**src/rtl/platform_spawner_if.sv**
```systemverilog
// platform_spawner_if: bundles the random feed, scroll handshake and slot read port of
// platform_spawner.
//   master : producer side (random source, camera, renderer/collision readers)
//   slave  : platform_spawner itself
// Signals:
//   rnd          15-bit random word, new value every cycle
//   scroll_valid scroll request; scroll_dy scroll distance 0..31 px
//   scroll_ready spawner idle and able to take a scroll
//   rd_idx       slot to read; rd_x / rd_y / rd_type / rd_alive slot contents
//   busy         initialisation or scroll pass in progress
interface platform_spawner_if #(
   parameter int unsigned SLOTS = 8
);
   logic [14:0]              rnd;
   logic                     scroll_valid;
   logic [4:0]               scroll_dy;
   logic                     scroll_ready;
   logic [$clog2(SLOTS)-1:0] rd_idx;
   logic [9:0]               rd_x;
   logic signed [10:0]       rd_y;
   logic [1:0]               rd_type;
   logic                     rd_alive;
   logic                     busy;

   modport master (
      output rnd, scroll_valid, scroll_dy, rd_idx,
      input  scroll_ready, rd_x, rd_y, rd_type, rd_alive, busy
   );

   modport slave (
      input  rnd, scroll_valid, scroll_dy, rd_idx,
      output scroll_ready, rd_x, rd_y, rd_type, rd_alive, busy
   );
endinterface

```
**src/rtl/platform_spawner.sv**
```systemverilog
// platform_spawner: keeps a fixed pool of platform slots (x, y, type, alive). After reset it
// fills every slot, then on each scroll request shifts all platforms down by dy and respawns
// any platform that falls off the bottom above the current topmost one, using the LFSR word
// for x, vertical gap and type.
// Ports:
//   clk  clock
//   rst  synchronous, active-high reset (aborts any pass and restarts initialisation)
//   bus  platform_spawner_if.slave: rnd, scroll handshake, indexed slot read port, busy
// Optional feature: define PLATFORM_MOVING_EN to spawn moving (type 2) platforms that bounce
// one pixel left/right per scroll pass between x=0 and x=SCREEN_W-PLAT_W.
module platform_spawner #(
   parameter int unsigned SLOTS    = 8,
   parameter int unsigned SCREEN_W = 640,
   parameter int unsigned SCREEN_H = 480,
   parameter int unsigned PLAT_W   = 64,
   parameter int unsigned MIN_GAP  = 24
) (
   input logic               clk,
   input logic               rst,
   platform_spawner_if.slave bus
);

   localparam int unsigned IW = $clog2(SLOTS);
   localparam int unsigned XRANGE = SCREEN_W - PLAT_W;
   localparam logic [9:0] XRange = 10'(XRANGE);
   localparam logic [9:0] XCenter = 10'(XRANGE / 2);
   localparam logic signed [10:0] YBottom = 11'(SCREEN_H);
   localparam logic signed [10:0] YFirst = 11'(SCREEN_H - 16);
   localparam logic [IW:0] CntLastInit = (IW + 1)'(SLOTS - 1);
   localparam logic [IW:0] CntLastScroll = (IW + 1)'(SLOTS);

   typedef enum logic [1:0] {StInit, StIdle, StScroll, StDone} state_e;

   state_e state_q, state_d;
   logic [IW:0] cnt_q, cnt_d;
   logic [4:0] dy_q, dy_d;
   logic signed [10:0] top_q, top_d;

   logic [9:0]         x_q     [SLOTS];
   logic signed [10:0] y_q     [SLOTS];
   logic [1:0]         type_q  [SLOTS];
   logic               alive_q [SLOTS];

   // Single slot write port; INIT and SCROLL each touch at most one slot per cycle.
   logic               wr_en;
   logic [IW-1:0]      wr_idx;
   logic [9:0]         wr_x;
   logic signed [10:0] wr_y;
   logic [1:0]         wr_type;

   logic [9:0]         spawn_x;
   logic signed [10:0] spawn_gap;
   logic signed [10:0] spawn_y;
   logic [1:0]         spawn_type;

   logic [IW:0]        cnt_m1;
   logic [IW-1:0]      k;
   logic signed [10:0] y_new;
   logic [9:0]         mv_x;

`ifdef PLATFORM_MOVING_EN
   logic dir_q [SLOTS];
   logic wr_dir;
   logic mv_dir;
`endif

   // Random field extraction; only consumed on cycles that spawn a platform.
   always_comb begin
      spawn_x = (bus.rnd[9:0] < XRange) ? bus.rnd[9:0] : bus.rnd[9:0] - XRange;
      spawn_gap = $signed(11'(MIN_GAP) + {6'b0, bus.rnd[14:10]});
      spawn_y = top_q - spawn_gap;
      spawn_type = 2'd0;
      if (bus.rnd[12:11] == 2'b11) begin
         spawn_type = 2'd1;
      end
`ifdef PLATFORM_MOVING_EN
      if (bus.rnd[12:11] == 2'b10) begin
         spawn_type = 2'd2;
      end
`endif
   end

   // Slot handled in SCROLL cycle cnt_q (cycle 0 only adjusts top_y).
   always_comb begin
      cnt_m1 = cnt_q - 1'b1;
      k = cnt_m1[IW-1:0];
      y_new = y_q[k] + $signed({6'b0, dy_q});
      mv_x = x_q[k];
`ifdef PLATFORM_MOVING_EN
      mv_dir = dir_q[k];
      if (type_q[k] == 2'd2) begin
         mv_x = dir_q[k] ? x_q[k] - 10'd1 : x_q[k] + 10'd1;
         // Bounce at either edge so x stays within 0..XRANGE.
         if (mv_x == 10'd0 || mv_x == XRange) begin
            mv_dir = ~dir_q[k];
         end
      end
`endif
   end

   always_comb begin
      state_d = state_q;
      cnt_d = cnt_q;
      dy_d = dy_q;
      top_d = top_q;
      wr_en = 1'b0;
      wr_idx = cnt_q[IW-1:0];
      wr_x = spawn_x;
      wr_y = spawn_y;
      wr_type = spawn_type;
`ifdef PLATFORM_MOVING_EN
      wr_dir = 1'b0;
`endif
      bus.scroll_ready = 1'b0;
      bus.busy = 1'b1;

      unique case (state_q)
         StInit: begin
            wr_en = 1'b1;
            // Slot 0 is a fixed landing platform near the bottom of the screen.
            if (cnt_q == '0) begin
               wr_x = XCenter;
               wr_y = YFirst;
               wr_type = 2'd0;
            end
            top_d = wr_y;
            if (cnt_q == CntLastInit) begin
               cnt_d = '0;
               state_d = StIdle;
            end else begin
               cnt_d = cnt_q + 1'b1;
            end
         end
         StIdle: begin
            bus.scroll_ready = 1'b1;
            bus.busy = 1'b0;
            if (bus.scroll_valid) begin
               dy_d = bus.scroll_dy;
               cnt_d = '0;
               state_d = StScroll;
            end
         end
         StScroll: begin
            if (cnt_q == '0) begin
               top_d = top_q + $signed({6'b0, dy_q});
            end else begin
               wr_en = 1'b1;
               wr_idx = k;
               if (y_new >= YBottom) begin
                  // Respawn above the topmost platform; later slots chain off the new top.
                  top_d = spawn_y;
               end else begin
                  wr_x = mv_x;
                  wr_y = y_new;
                  wr_type = type_q[k];
`ifdef PLATFORM_MOVING_EN
                  wr_dir = mv_dir;
`endif
               end
            end
            if (cnt_q == CntLastScroll) begin
               state_d = StDone;
            end else begin
               cnt_d = cnt_q + 1'b1;
            end
         end
         StDone: begin
            state_d = StIdle;
         end
         default: begin
            state_d = StInit;
         end
      endcase
   end

   always_ff @(posedge clk) begin
      if (rst) begin
         state_q <= StInit;
         cnt_q <= '0;
         dy_q <= '0;
         top_q <= '0;
      end else begin
         state_q <= state_d;
         cnt_q <= cnt_d;
         dy_q <= dy_d;
         top_q <= top_d;
      end
   end

   always_ff @(posedge clk) begin
      if (rst) begin
         for (int i = 0; i < int'(SLOTS); i++) begin
            x_q[i] <= '0;
            y_q[i] <= '0;
            type_q[i] <= '0;
            alive_q[i] <= 1'b0;
`ifdef PLATFORM_MOVING_EN
            dir_q[i] <= 1'b0;
`endif
         end
      end else if (wr_en) begin
         x_q[wr_idx] <= wr_x;
         y_q[wr_idx] <= wr_y;
         type_q[wr_idx] <= wr_type;
         alive_q[wr_idx] <= 1'b1;
`ifdef PLATFORM_MOVING_EN
         dir_q[wr_idx] <= wr_dir;
`endif
      end
   end

   assign bus.rd_x = x_q[bus.rd_idx];
   assign bus.rd_y = y_q[bus.rd_idx];
   assign bus.rd_type = type_q[bus.rd_idx];
   assign bus.rd_alive = alive_q[bus.rd_idx];

endmodule

```
**src/flat_wrapper.sv**
```systemverilog
// flat-port wrapper written by rule: the top's interface ports become plain ports
module platform_spawner_flat 
#(
   parameter int unsigned SLOTS    = 8,
   parameter int unsigned SCREEN_W = 640,
   parameter int unsigned SCREEN_H = 480,
   parameter int unsigned PLAT_W   = 64,
   parameter int unsigned MIN_GAP  = 24
)
  (clk, rst, bus_rnd, bus_scroll_valid, bus_scroll_dy, bus_rd_idx, bus_scroll_ready, bus_rd_x, bus_rd_y, bus_rd_type, bus_rd_alive, bus_busy);
  platform_spawner_if #(.SLOTS(SLOTS)) bus_i ();
  input logic clk;
  input logic rst;
  input wire logic [$bits(bus_i.rnd)-1:0] bus_rnd;
  input wire logic [$bits(bus_i.scroll_valid)-1:0] bus_scroll_valid;
  input wire logic [$bits(bus_i.scroll_dy)-1:0] bus_scroll_dy;
  input wire logic [$bits(bus_i.rd_idx)-1:0] bus_rd_idx;
  output wire logic [$bits(bus_i.scroll_ready)-1:0] bus_scroll_ready;
  output wire logic [$bits(bus_i.rd_x)-1:0] bus_rd_x;
  output wire logic [$bits(bus_i.rd_y)-1:0] bus_rd_y;
  output wire logic [$bits(bus_i.rd_type)-1:0] bus_rd_type;
  output wire logic [$bits(bus_i.rd_alive)-1:0] bus_rd_alive;
  output wire logic [$bits(bus_i.busy)-1:0] bus_busy;
  assign bus_i.rnd = bus_rnd;
  assign bus_i.scroll_valid = bus_scroll_valid;
  assign bus_i.scroll_dy = bus_scroll_dy;
  assign bus_i.rd_idx = bus_rd_idx;
  assign bus_scroll_ready = bus_i.scroll_ready;
  assign bus_rd_x = bus_i.rd_x;
  assign bus_rd_y = bus_i.rd_y;
  assign bus_rd_type = bus_i.rd_type;
  assign bus_rd_alive = bus_i.rd_alive;
  assign bus_busy = bus_i.busy;
  platform_spawner #(.SLOTS(SLOTS), .SCREEN_W(SCREEN_W), .SCREEN_H(SCREEN_H), .PLAT_W(PLAT_W), .MIN_GAP(MIN_GAP)) u_core (.clk(clk), .rst(rst), .bus(bus_i));
endmodule
```
**config.mk**
```make
export PLATFORM = asap7
export DESIGN_NAME = platform_spawner_flat
export DESIGN_NICKNAME = d
export VERILOG_FILES = /design/src/rtl/platform_spawner_if.sv /design/src/rtl/platform_spawner.sv /design/src/flat_wrapper.sv
export SDC_FILE = /design/constraint.sdc
export NUM_CORES = 1
export LEC_CHECK = 0
export BUFFER_PORTS_ARGS = -buffer_cell BUFx2_ASAP7_75t_R
export CORE_AREA = 1 1 18.9 19.1
export CORNER = BC
export DETAILED_ROUTE_END_ITERATION = 8
export DIE_AREA = 0 0 19.9 20.1
export MAX_ROUTING_LAYER = M5
export PLACE_DENSITY = 0.82
export SYNTH_ARGS = -nofsm -noshare
export SYNTH_HDL_FRONTEND = slang
export SYNTH_SLANG_ARGS = --single-unit
```
**constraint.sdc**
```tcl
# times in ps, capacitances in fF
create_clock -name clk -period 378 [get_ports clk]
set_input_delay 18.9 -clock clk [delete_from_list [all_inputs] [get_ports clk]]
set_output_delay 18.9 -clock clk [all_outputs]
set_load 1 [all_outputs]
```
==> summary.txt, run 1 <==
Timing
  – Final Setup Violations: 0
  – Period utilisation layout: 0.988
  – Final Skew: 8.27 ps
  – Slew margin rel.: 0.408
  – Fmax: 2680 MHz
  – Post-layout min period: 374 ps
  – Worst Max-Slew Pin Slew: 189 ps
  – Final slew viol count: 0
  – Hold Vio Cnt, Final: 0
  – Setup_tns: 0 ps
  – RSZ-0062 raised after global routing: false

Floorplanning
  – Cell Rows: 66
  – Core ar.: 319 µm²
  – Initial Util: 0.625
  – Chip width: 19.9 µm
  – Die Area: 400 µm²
  – Die height: 20.1 µm
  – I/O pin cnt: 52

Critical path
  – CP arrival: 433 ps
  – Number of cells on the worst reg-to-reg path: 13
  – Max FO, Critical Path: 22
  – Setup crit end kind: flop
  – FF-to-FF Start: u_core.cnt_q[0]
  – Worst setup path start: u_core.cnt_q[0]
  – Critical path class: reg -> reg
  – Required time worst endpoint: 437 ps
  – Crit path launch type: flop

Layout
  – Number of diodes: 0
  – Area growth syn-to-layout: 7.06%
  – Sequential Area: 62.4 µm²
  – Cell Count, Final, Fillers Out: 1831
  – Share of layout cells above drive strength 1: 0.310
  – NumNets Final: 1716
  – Multi-input combinational cell area: 117 µm²
  – Fillers: 1646

Detailed routing
  – Initial drt markers: 550
  – Routed wire per std cell: 2.87 µm
  – Routed vias/inst: 8.87
  – Vias: 16200
  – DRT Pass-1 Iters: 4
  – Post-Route WL: 5260 µm
  – Final ANT Viol Nets: 0
  – Remaining DRCs: 0

Job
  – MaxCap Viol Count: 0

Logic synthesis
  – Mapped Avg Cell Area: 0.122 µm²
  – Syn nets: 1663
  – Top_reg_cell synth: DFFHQNx1
  – Ys async rst share: 0
  – Post-Syn Instances: 1629
  – Post-synth top cells: DFFHQNx1, INVx1, NAND2x1
  – Sequential share of the synthesized area: 0.314
  – Leading post-synthesis cells by cell area: DFFHQNx1, OA211x2, OAI22x1, NAND2x1, AO21x1
  – Count of different cell masters after synthesis: 44
  – Mapped Area: 199 µm²
  – Synth warn: 1
  – Synth top area share: 0.314
  – Synth Register Bits: 214
  – Largest area contributor in the netlist: DFFHQNx1
  – Most frequent cell after synthesis: DFFHQNx1

Clock network
  – CTS max path bufs: 3
  – CTS tree: built
  – CTS Buf Count: 26
  – Root buffer cell: BUFx4
  – Sink Count: 214
  – Clk Latency, worst-skew pair: 77 ps
  – Clock transition at path regs: 12 ps
  – Depth of the CTS H-tree: 1

Pwr
  – Net switching power: 748 µW
  – Switching Share: 0.311
  – Combinational Power Share: 0.279
  – Clock share of power: 0.319
  – Total leakage power: 139 nW
  – Int Pwr: 1.66 mW
  – Max VDD drop: 3.50 mV
  – Pwr/cell area: 11300 nW/µm²
  – Sequential Power Share: 0.402

Placed design
  – Post-DP HPWL: 3480 µm
  – Inst Count DP: 1741
  – IO buf count: 51
  – Gpl congestion: 0.720

Global route
  – Gr ovfl total: 0
  – Vias in the first global route: 14100
  – First-pass GRT wire length: 7780 µm
  – Largest net degree at the start of global routing: 67
  – Overall routing resource usage: 0.201

Hold path
  – Worst Hold Class: in -> reg
  – Hold depth: 5
  – Hold Path Origin: bus_rnd[10]

Status
  – Status: finished clean
cells in the final DEF, fill, tap and decap left out, types with 6 or more instances in the layout:
cell      Yosys  routed
BUFx4f        4       6
FAx1          8       8
BUFx3        14      65
OR2x2         6       6
AO221x1      23      23
AND3x1       48      47
NOR2x1       67      67
AOI21x1       7       7
XOR2x2        6       6
INVx1       184     183
OR4x1        15      15
OAI21x1      33      33
BUFx6f        6      14
BUFx2       125     101
BUFx8         0      23
AO32x1       27      27
NAND2x1     180     179
AO22x1       13      13
AO21x1      125     125
OR3x1        82      82
AND2x2       31      31
AO33x2       10      10
XNOR2x2      15      15
OA211x2     157     157
OAI22x1     112     112
OA21x2       62      62
AOI221x1      9       9
AND4x1       15      15
DFFHQNx1    214     213
power groups by stage:
stage	logic, mW	clock network (mW)	registers [mW]
floorplan	0.556	0	0.985
global placement	0.641	0	0.994
detailed placement	0.645	0	0.995
CTS	0.656	0.763	0.968
global route	0.690	0.792	0.970
finish	0.671	0.768	0.968
worst max-delay path: stages (launching register included):
cell and delay (ps):
DFFHQNx1 40, BUFx6f 19, INVx5 19, OA211x2 35, AO221x1 30, AO33x2 33
AO22x2 22, AO22x2 27, AOI21x1 18, BUFx6f 21, AND4x1 25, AOI221x1 12
BUFx3 24, OAI22x1 13
worst paths after layout:
kind,to,slack (ps)
worst max-delay path,u_core.x_q[5][4],4
worst min-delay path,u_core.top_q[0],2
worst max register to register,u_core.x_q[5][4],4
worst min register to register,u_core.x_q[0][7],36
timing repair:
action	CTS	global route
hold buffers	39	2
setup buffers	1	3
gates resized for setup	1	13
pin swaps	1	0
hold endpoints to repair	72	2
endpoints found under the setup margin	8	78
final cells by class:
cell class              count  share of cell area
multi-input cells        1079               0.548
flip-flops and latches    214               0.293
well taps                 132              0.0181
repair buffers            174              0.0702
inverters                 187              0.0389
clock buffers              45              0.0318
per-stage QoR:
stage	hold WS (ps)	area, µm²	util	worst slack [ps]	power, mW
floorplan	30.0	199	-	31.7	1.54
global placement	35.2	202	0.635	4.94	1.64
detailed placement	35.4	202	0.635	0.936	1.64
CTS	0.149	212	0.666	3.78	2.39
global route	-0.128	213	0.669	2.44	2.45
finish	1.83	213	0.669	4.42	2.41
cell families (layout without fill, tap and decap cells):
| logic type | count (synthesis) | in the layout | synth area share |
|---|---|---|---|
| DFF | 214 | 214 | 0.314 |
| xor gates and xnor gates | 22 | 22 | 0.0178 |
| AOI/OAI and AO/OA | 591 | 591 | 0.353 |
| buffers and inverters | 336 | 406 | 0.100 |
| adders and majority gates | 13 | 13 | 0.0115 |
| and+or+nand+nor | 453 | 453 | 0.204 |
state kept, by name, indices dropped and copies added, names as in the netlist:
| signal | cells |
|---|---|
| u_core.alive_q | 8 |
| u_core.cnt_q | 4 |
| u_core.dy_q | 5 |
| u_core.state_q | 2 |
| u_core.top_q | 11 |
| u_core.type_q | 16 |
| u_core.x_q | 80 |
| u_core.y_q | 88 |
per-layer routing:
| layer | vias up | track usage | routed length [µm] |
|---|---|---|---|
| M1 | 5896 | - | - |
| M2 | 8697 | 0.366 | 1590 |
| M3 | 1507 | 0.329 | 2640 |
| M4 | 142 | 0.0301 | 917 |
| M5 | 0 | 0.0203 | 118 |
| M6 | 0 | - | 0 |
| M7 | - | - | 0 |
Note: power is estimated with default switching activity, not from simulation.
==> run 2: changes to the inputs <==
--- a/config.mk
+++ b/config.mk
@@ -6,12 +6,13 @@
 export NUM_CORES = 1
 export LEC_CHECK = 0
 export BUFFER_PORTS_ARGS = -buffer_cell BUFx2_ASAP7_75t_R
-export CORE_AREA = 1 1 18.9 19.1
+export CORE_AREA = 2 2 19.9 20.1
 export CORNER = BC
 export DETAILED_ROUTE_END_ITERATION = 8
-export DIE_AREA = 0 0 19.9 20.1
+export DIE_AREA = 0 0 21.9 22.1
 export MAX_ROUTING_LAYER = M5
 export PLACE_DENSITY = 0.82
+export REMOVE_ABC_BUFFERS = 1
 export SYNTH_ARGS = -nofsm -noshare
 export SYNTH_HDL_FRONTEND = slang
 export SYNTH_SLANG_ARGS = --single-unit
==> run 2 against run 1 <==
Net effect:
- register-to-register slack hardly changed
- fmax is 0.30% lower
- clock power is 1% lower
- worst setup slack worse by 1.1 ps
- final area is 0.45% higher
- flip-flop and latch count stayed put
- wire length is 0.82% lower
- power is 0.32% lower
- clock skew is 1.4 ps lower
- die area is 21% higher
- largest power group unchanged
==> summary.txt, run 2 (synthesized netlist as in run 1, its figures left out) <==
Status
  – Status: finished clean (unchanged)

Pwr
  – Int Pwr: 1.66 mW (about the same)
  – Total leakage power: 140 nW (was 139 nW)
  – Combinational Power Share: 0.282 (was 0.279)
  – Sequential Power Share: 0.403 (was 0.402)
  – Pwr/cell area: 11200 nW/µm² (was 11300 nW/µm²)
  – Max VDD drop: 3.77 mV (was 3.50 mV)
  – Clock share of power: 0.315 (was 0.319)
  – Switching Share: 0.310 (was 0.311)
  – Net switching power: 745 µW (was 748 µW)

Timing
  – Hold Vio Cnt, Final: 0 (unchanged)
  – Worst Max-Slew Pin Slew: 126 ps (was 189 ps)
  – Final Skew: 6.84 ps (was 8.27 ps)
  – Fmax: 2670 MHz (was 2680 MHz)
  – Setup_tns: 0 ps (unchanged)
  – Final slew viol count: 0 (unchanged)
  – Slew margin rel.: 0.607 (was 0.408)
  – Final Setup Violations: 0 (unchanged)
  – Post-layout min period: 375 ps (was 374 ps)
  – RSZ-0062 raised after global routing: true (was false)
  – Final hold slack: 1.97 ps (was 1.83 ps)
  – Period utilisation layout: 0.991 (was 0.988)

Hold path
  – Hold Path Origin: bus_rnd[0] (was bus_rnd[10])
  – Worst Hold Class: in -> reg (unchanged)
  – Hold depth: 6 (was 5)
  – Hold EP: u_core.x_q[0][0] (was u_core.top_q[0])

Detailed routing
  – Routed vias/inst: 8.88 (was 8.87)
  – Initial drt markers: 536 (was 550)
  – Vias: 16300 (was 16200)
  – Routed wire per std cell: 2.84 µm (was 2.87 µm)
  – Final ANT Viol Nets: 0 (unchanged)
  – Remaining DRCs: 0 (unchanged)
  – Post-Route WL: 5220 µm (was 5260 µm)
  – DRT Pass-1 Iters: 4 (unchanged)

Global route
  – M4 Usage GRT: 0.0290 (was 0.0301)
  – Top Usage Layer GRT: M2 (unchanged)
  – Overall routing resource usage: 0.163 (was 0.201)
  – Largest net degree at the start of global routing: 57 (was 67)
  – Vias in the first global route: 14400 (was 14100)
  – M2 Use GR: 0.277 (was 0.366)
  – GR M3 Demand/Resource: 0.268 (was 0.329)
  – First-pass GRT wire length: 7820 µm (was 7780 µm)
  – Gr ovfl total: 0 (unchanged)

Layout
  – Area growth syn-to-layout: 7.54% (was 7.06%)
  – Largest register FFs: 88 (unchanged)
  – Biggest register: u_core.y_q (unchanged)
  – Share of layout cells above drive strength 1: 0.313 (was 0.310)
  – Number of diodes: 0 (unchanged)
  – Biggest regs: u_core.y_q: 88 flops, u_core.x_q: 80 flops, u_core.type_q: 16 flops (unchanged)
  – Commonest non-fill, non-tap cell in the layout: DFFHQNx1 (unchanged)
  – Cell Count, Final, Fillers Out: 1840 (was 1831)
  – NumNets Final: 1726 (was 1716)
  – Most frequent cells in the layout: DFFHQNx1, INVx1, NAND2x1 (unchanged)

Critical path
  – Number of cells on the worst reg-to-reg path: 13 (unchanged)
  – Required time worst endpoint: 443 ps (was 437 ps)
  – CP arrival: 440 ps (was 433 ps)
  – Setup crit end kind: flop (unchanged)
  – Critical path class: reg -> reg (unchanged)
  – Crit path launch type: flop (unchanged)
  – Worst r2r dst: u_core.y_q[5][9] (was u_core.x_q[5][4])
  – Max FO, Critical Path: 37 (was 22)
  – FF-to-FF Start: u_core.cnt_q[0] (unchanged)
  – Reg2reg setup slack: 3 ps (was 4 ps)

Clock network
  – Sink Count: 214 (unchanged)
  – Clk Latency, worst-skew pair: 76 ps (was 77 ps)
  – Clock transition at path regs: 13 ps (was 12 ps)
  – CTS max path bufs: 3 (unchanged)
  – CTS tree: built (unchanged)
  – CTS Buf Count: 26 (unchanged)
  – Root buffer cell: BUFx4 (unchanged)
  – Depth of the CTS H-tree: 1 (unchanged)

Job
  – MaxCap Viol Count: 0 (unchanged)

Floorplanning
  – Die height: 22.1 µm (was 20.1 µm)
  – Cell Rows: 66 (unchanged)
  – Die Area: 484 µm² (was 400 µm²)
  – Chip width: 21.9 µm (was 19.9 µm)
  – I/O pin cnt: 52 (unchanged)
  – Core ar.: 318 µm² (was 319 µm²)
  – Initial Util: 0.627 (was 0.625)

Placed design
  – IO buf count: 51 (unchanged)
  – Gpl congestion: 0.682 (was 0.720)
  – Post-DP HPWL: 3440 µm (was 3480 µm)
  – Inst Count DP: 1748 (was 1741)
-- run 2: routing by layer --
layer  wire length, µm  up-vias  part of all wire
M1                   -     5915                 -
M2                1580     8737              0.30
M3                2600     1499              0.50
M4                 837      181              0.16
M5                 204        0             0.039
M6                   0        0                 0
M7                   0        -                 0
-- run 2: worst max-delay path by stage --
| stage | from | end | slack [ps] | depth (start not counted) |
|---|---|---|---|---|
| 5_1_grt | u_core.cnt_q[0] | u_core.y_q[5][9] | 0.03 | 13 |
| 6_report | u_core.cnt_q[0] | u_core.y_q[5][9] | 3 | 13 |
| 3_3_place_gp | u_core.cnt_q[1] | u_core.y_q[6][10] | 16 | 11 |
| 3_5_place_dp | u_core.cnt_q[1] | u_core.y_q[3][6] | 11 | 13 |
| 4_1_cts | u_core.cnt_q[1] | u_core.x_q[5][1] | 6 | 13 |
| 2_1_floorplan | u_core.cnt_q[1] | u_core.y_q[6][2] | -567 | 10 |
-- run 2: power by group through the flow --
stage	sequential [mW]	combinational [mW]	clock, mW
CTS	0.967	0.665	0.751
global placement	0.993	0.648	0
floorplan	1.01	0.495	0
global route	0.969	0.696	0.783
detailed placement	0.994	0.654	0
finish	0.967	0.676	0.757
-- run 2: area by class of cell --
type | count | area [µm²]
Inverter | 187 | 8.25
Clock buffer | 44 | 6.62
Multi-Input combinational cell | 1079 | 117
Tap cell | 132 | 3.85
Timing Repair Buffer | 184 | 16.2
Sequential cell | 214 | 62.4
Fill cell | 1572 | 104
-- run 2: timing repair --
item	4_1_cts	5_1_grt
setup buffers	0	1
endpoints found under the setup margin	0	80
endpoints found under the hold margin	77	3
hold buffers	46	1
resized for setup	0	6
-- run 2: worst max-delay path, cell delays in order, from the launching register on --
cell      delay (ps)
DFFHQNx1          42
BUFx6f            19
INVx4             12
BUFx6f            21
OA211x2           42
OR4x1             25
OA21x2            14
AND3x1            24
OAI22x1           20
INVx2             19
NAND2x1           21
BUFx3             21
AND3x2            31
AO221x1           26
-- run 2: through the flow --
step | setup WS [ps] | area (µm²) | total power [mW] | util
floorplan | -567 | 187 | 1.51 | -
global placement | 15.8 | 204 | 1.64 | 0.641
detailed placement | 11.5 | 204 | 1.65 | 0.641
CTS | 6.34 | 214 | 2.38 | 0.673
global route | 0.0324 | 214 | 2.45 | 0.674
finish | 3.31 | 214 | 2.40 | 0.674
==> run 3: changes to the inputs <==
--- a/config.mk
+++ b/config.mk
@@ -6,13 +6,14 @@
 export NUM_CORES = 1
 export LEC_CHECK = 0
 export BUFFER_PORTS_ARGS = -buffer_cell BUFx2_ASAP7_75t_R
-export CORE_AREA = 2 2 19.9 20.1
+export CORE_AREA = 2 2 27.3 14.9
 export CORNER = BC
 export DETAILED_ROUTE_END_ITERATION = 8
-export DIE_AREA = 0 0 21.9 22.1
+export DIE_AREA = 0 0 29.3 16.9
 export MAX_ROUTING_LAYER = M5
 export PLACE_DENSITY = 0.82
 export REMOVE_ABC_BUFFERS = 1
 export SYNTH_ARGS = -nofsm -noshare
 export SYNTH_HDL_FRONTEND = slang
 export SYNTH_SLANG_ARGS = --single-unit
+export TNS_END_PERCENT = 1
==> run 3 against run 2 <==
Net effect:
- the flow now finishes with violations (setup timing)
- sequential share of layout area is 0.090 points higher
- flip-flop and latch count stayed put
- clock power is 13% lower
- core utilization is 0.72 points lower
- register-to-register slack worse by 7 ps
- power is 3.0% lower
- fmax is 1.9% lower
- highest routed layer unchanged
==> summary.txt, run 3 (synthesized netlist as in run 1, its figures left out) <==
Detailed routing
  – M3 WL post-DR: 2310 µm (was 2600 µm)
  – M2 wire length: 1880 µm (was 1580 µm)
  – Initial drt markers: 527 (was 536)
  – Vias: 16500 (was 16300)
  – Routed wire per std cell: 3.02 µm (was 2.84 µm)
  – Routed vias/inst: 9.17 (was 8.88)
  – Remaining DRCs: 0 (unchanged)
  – Final ANT Viol Nets: 0 (unchanged)
  – DRT Pass-1 Iters: 4 (unchanged)
  – Post-Route WL: 5450 µm (was 5220 µm)
  – M4 Wirelength: 1160 µm (was 837 µm)

Hold path
  – Hold EP: u_core.x_q[0][0] (unchanged)
  – Hold depth: 5 (was 6)
  – Hold Path Origin: bus_rnd[0] (unchanged)
  – Worst Hold Class: in -> reg (unchanged)

Layout
  – NumNets Final: 1714 (was 1726)
  – Area growth syn-to-layout: 7.21% (was 7.54%)
  – Multi-input combinational cell area: 117 µm² (about the same)
  – Biggest register: u_core.y_q (unchanged)
  – Share of layout cells above drive strength 1: 0.306 (was 0.313)
  – Commonest non-fill, non-tap cell in the layout: DFFHQNx1 (unchanged)
  – Post-route cell area: 213 µm² (was 214 µm²)
  – Largest register FFs: 88 (unchanged)
  – Biggest regs: u_core.y_q: 88 flops, u_core.x_q: 80 flops, u_core.type_q: 16 flops (unchanged)
  – Number of diodes: 0 (unchanged)
  – Sequential Area: 62.4 µm² (unchanged)
  – Most frequent cells in the layout: DFFHQNx1, INVx1, NAND2x1 (unchanged)
  – Fillers: 1648 (was 1572)

Global route
  – Vias in the first global route: 14000 (was 14400)
  – Overall routing resource usage: 0.164 (was 0.163)
  – Gr ovfl total: 0 (unchanged)
  – First-pass GRT wire length: 7970 µm (was 7820 µm)
  – Largest net degree at the start of global routing: 49 (was 57)

Pwr
  – Combinational Power Share: 0.303 (was 0.282)
  – Max VDD drop: 5.53 mV (was 3.77 mV)
  – Sequential Power Share: 0.414 (was 0.403)
  – Net switching power: 753 µW (was 745 µW)
  – Power, Total: 2.33 mW (was 2.40 mW)
  – Pwr/cell area: 10900 nW/µm² (was 11200 nW/µm²)
  – Int Pwr: 1.57 mW (was 1.66 mW)
  – Total leakage power: 142 nW (was 140 nW)
  – Clock share of power: 0.283 (was 0.315)
  – Switching Share: 0.324 (was 0.310)

Timing
  – Final WS setup: -3.76 ps (was 3.31 ps)
  – Slew margin rel.: 0.633 (was 0.607)
  – Worst Max-Slew Pin Slew: 118 ps (was 126 ps)
  – Hold Vio Cnt, Final: 0 (unchanged)
  – Final Setup Violations: 15 (was 0)
  – Post-layout min period: 382 ps (was 375 ps)
  – Period utilisation layout: 1.01 (was 0.991)
  – Final Skew: 7.56 ps (was 6.84 ps)
  – Fmax: 2620 MHz (was 2670 MHz)
  – RSZ-0062 raised after global routing: true (unchanged)
  – Final slew viol count: 0 (unchanged)
  – Setup_tns: -26.9 ps (was 0 ps)

Floorplanning
  – Chip width: 29.3 µm (was 21.9 µm)
  – Die Area: 495 µm² (was 484 µm²)
  – Core ar.: 320 µm² (was 318 µm²)
  – I/O pin cnt: 52 (unchanged)
  – Die height: 16.9 µm (was 22.1 µm)
  – Initial Util: 0.622 (was 0.627)
  – Cell Rows: 47 (was 66)

Status
  – Violated checks: setup timing
  – Status: complete, but fails checks (was finished clean)

Clock network
  – Sink Count: 214 (unchanged)
  – CTS tree: built (unchanged)
  – CTS Buf Count: 12 (was 26)
  – Depth of the CTS H-tree: 1 (unchanged)
  – CTS max path bufs: 3 (unchanged)
  – Clock transition at path regs: 16 ps (was 13 ps)
  – Clk Latency, worst-skew pair: 65 ps (was 76 ps)
  – Root buffer cell: BUFx8 (was BUFx4)

Critical path
  – CP arrival: 428 ps (was 440 ps)
  – Reg2reg setup slack: -4 ps (was 3 ps)
  – Worst r2r dst: u_core.x_q[6][2] (was u_core.y_q[5][9])
  – Critical path class: reg -> reg (unchanged)
  – Required time worst endpoint: 424 ps (was 443 ps)
  – Max FO, Critical Path: 17 (was 37)
  – Number of cells on the worst reg-to-reg path: 14 (was 13)
  – Setup crit end kind: flop (unchanged)
  – FF-to-FF Start: u_core.cnt_q[0] (unchanged)
  – Crit path launch type: flop (unchanged)

Job
  – MaxCap Viol Count: 0 (unchanged)

Placed design
  – Area after DPL: 204 µm² (about the same)
  – Gpl congestion: 0.712 (was 0.682)
  – Post-DP HPWL: 3790 µm (was 3440 µm)
  – IO buf count: 51 (unchanged)
-- run 3: per-layer routing --
metal,part of all wire,track usage
M2,0.34,0.321
M3,0.42,0.224
M4,0.21,0.0580
M5,0.018,0.0131
M6,0,-
M7,0,-
-- run 3: area by class of cell --
class / count / share of cell area
well taps: 118 / 0.0161
inverters: 187 / 0.0388
multi-input cells: 1079 / 0.547
flip-flops and latches: 214 / 0.293
repair buffers: 186 / 0.0817
clock inverters: 1 / 0.00164
clock buffers: 18 / 0.0219
-- run 3: worst max-delay path, stage by stage, from the launching register on --
cell and delay [ps]:
DFFHQNx1 40, BUFx6f 21, INVx4 14, BUFx4f 25
OA211x2 31, OA21x2 20, OR3x1 30, AND3x1 20
AO22x2 30, AOI21x1 21, BUFx6f 20, AND4x1 24
AOI221x1 16, BUFx6f 22, OAI22x1 11
-- run 3: stage by stage --
step / util / instances / setup WS (ps) / hold slack (ps)
after detailed placement: 0.638 / 1743 / 5.70 / 35.3
after global placement: 0.638 / 1743 / 9.37 / 35.3
after CTS: 0.660 / 1787 / 2.72 / 1.54
after global routing: 0.667 / 1803 / -5.93 / 1.67
final: 0.667 / 1803 / -3.76 / 1.91
after floorplan: - / 1480 / -567 / 13.6
-- run 3: power by group through the flow --
stage          registers [mW]  clock network, mW  logic, mW
3_3_place_gp            0.993                  0      0.661
4_1_cts                 0.966              0.652      0.675
2_1_floorplan            1.01                  0      0.495
6_report                0.964              0.658      0.705
5_1_grt                 0.966              0.678      0.723
3_5_place_dp            0.994                  0      0.668
-- run 3: how the worst max path moves through the flow --
stage | start | endpoint
after floorplan | u_core.cnt_q[1] | u_core.y_q[6][2]
after global routing | u_core.cnt_q[0] | u_core.x_q[6][2]
after CTS | u_core.cnt_q[1] | u_core.x_q[2][2]
after detailed placement | u_core.cnt_q[1] | u_core.y_q[2][1]
final | u_core.cnt_q[0] | u_core.x_q[6][2]
after global placement | u_core.cnt_q[1] | u_core.y_q[6][10]
-- run 3: timing repair --
item / 4_1_cts / 5_1_grt
hold buffers: 24 / 0
setup buffers: 1 / 14
gates cloned: 0 / 2
hold endpoints to repair: 57 / 0
pin swaps: 2 / 12
resized for setup: 1 / 20
endpoints found under the setup margin: 4 / 139
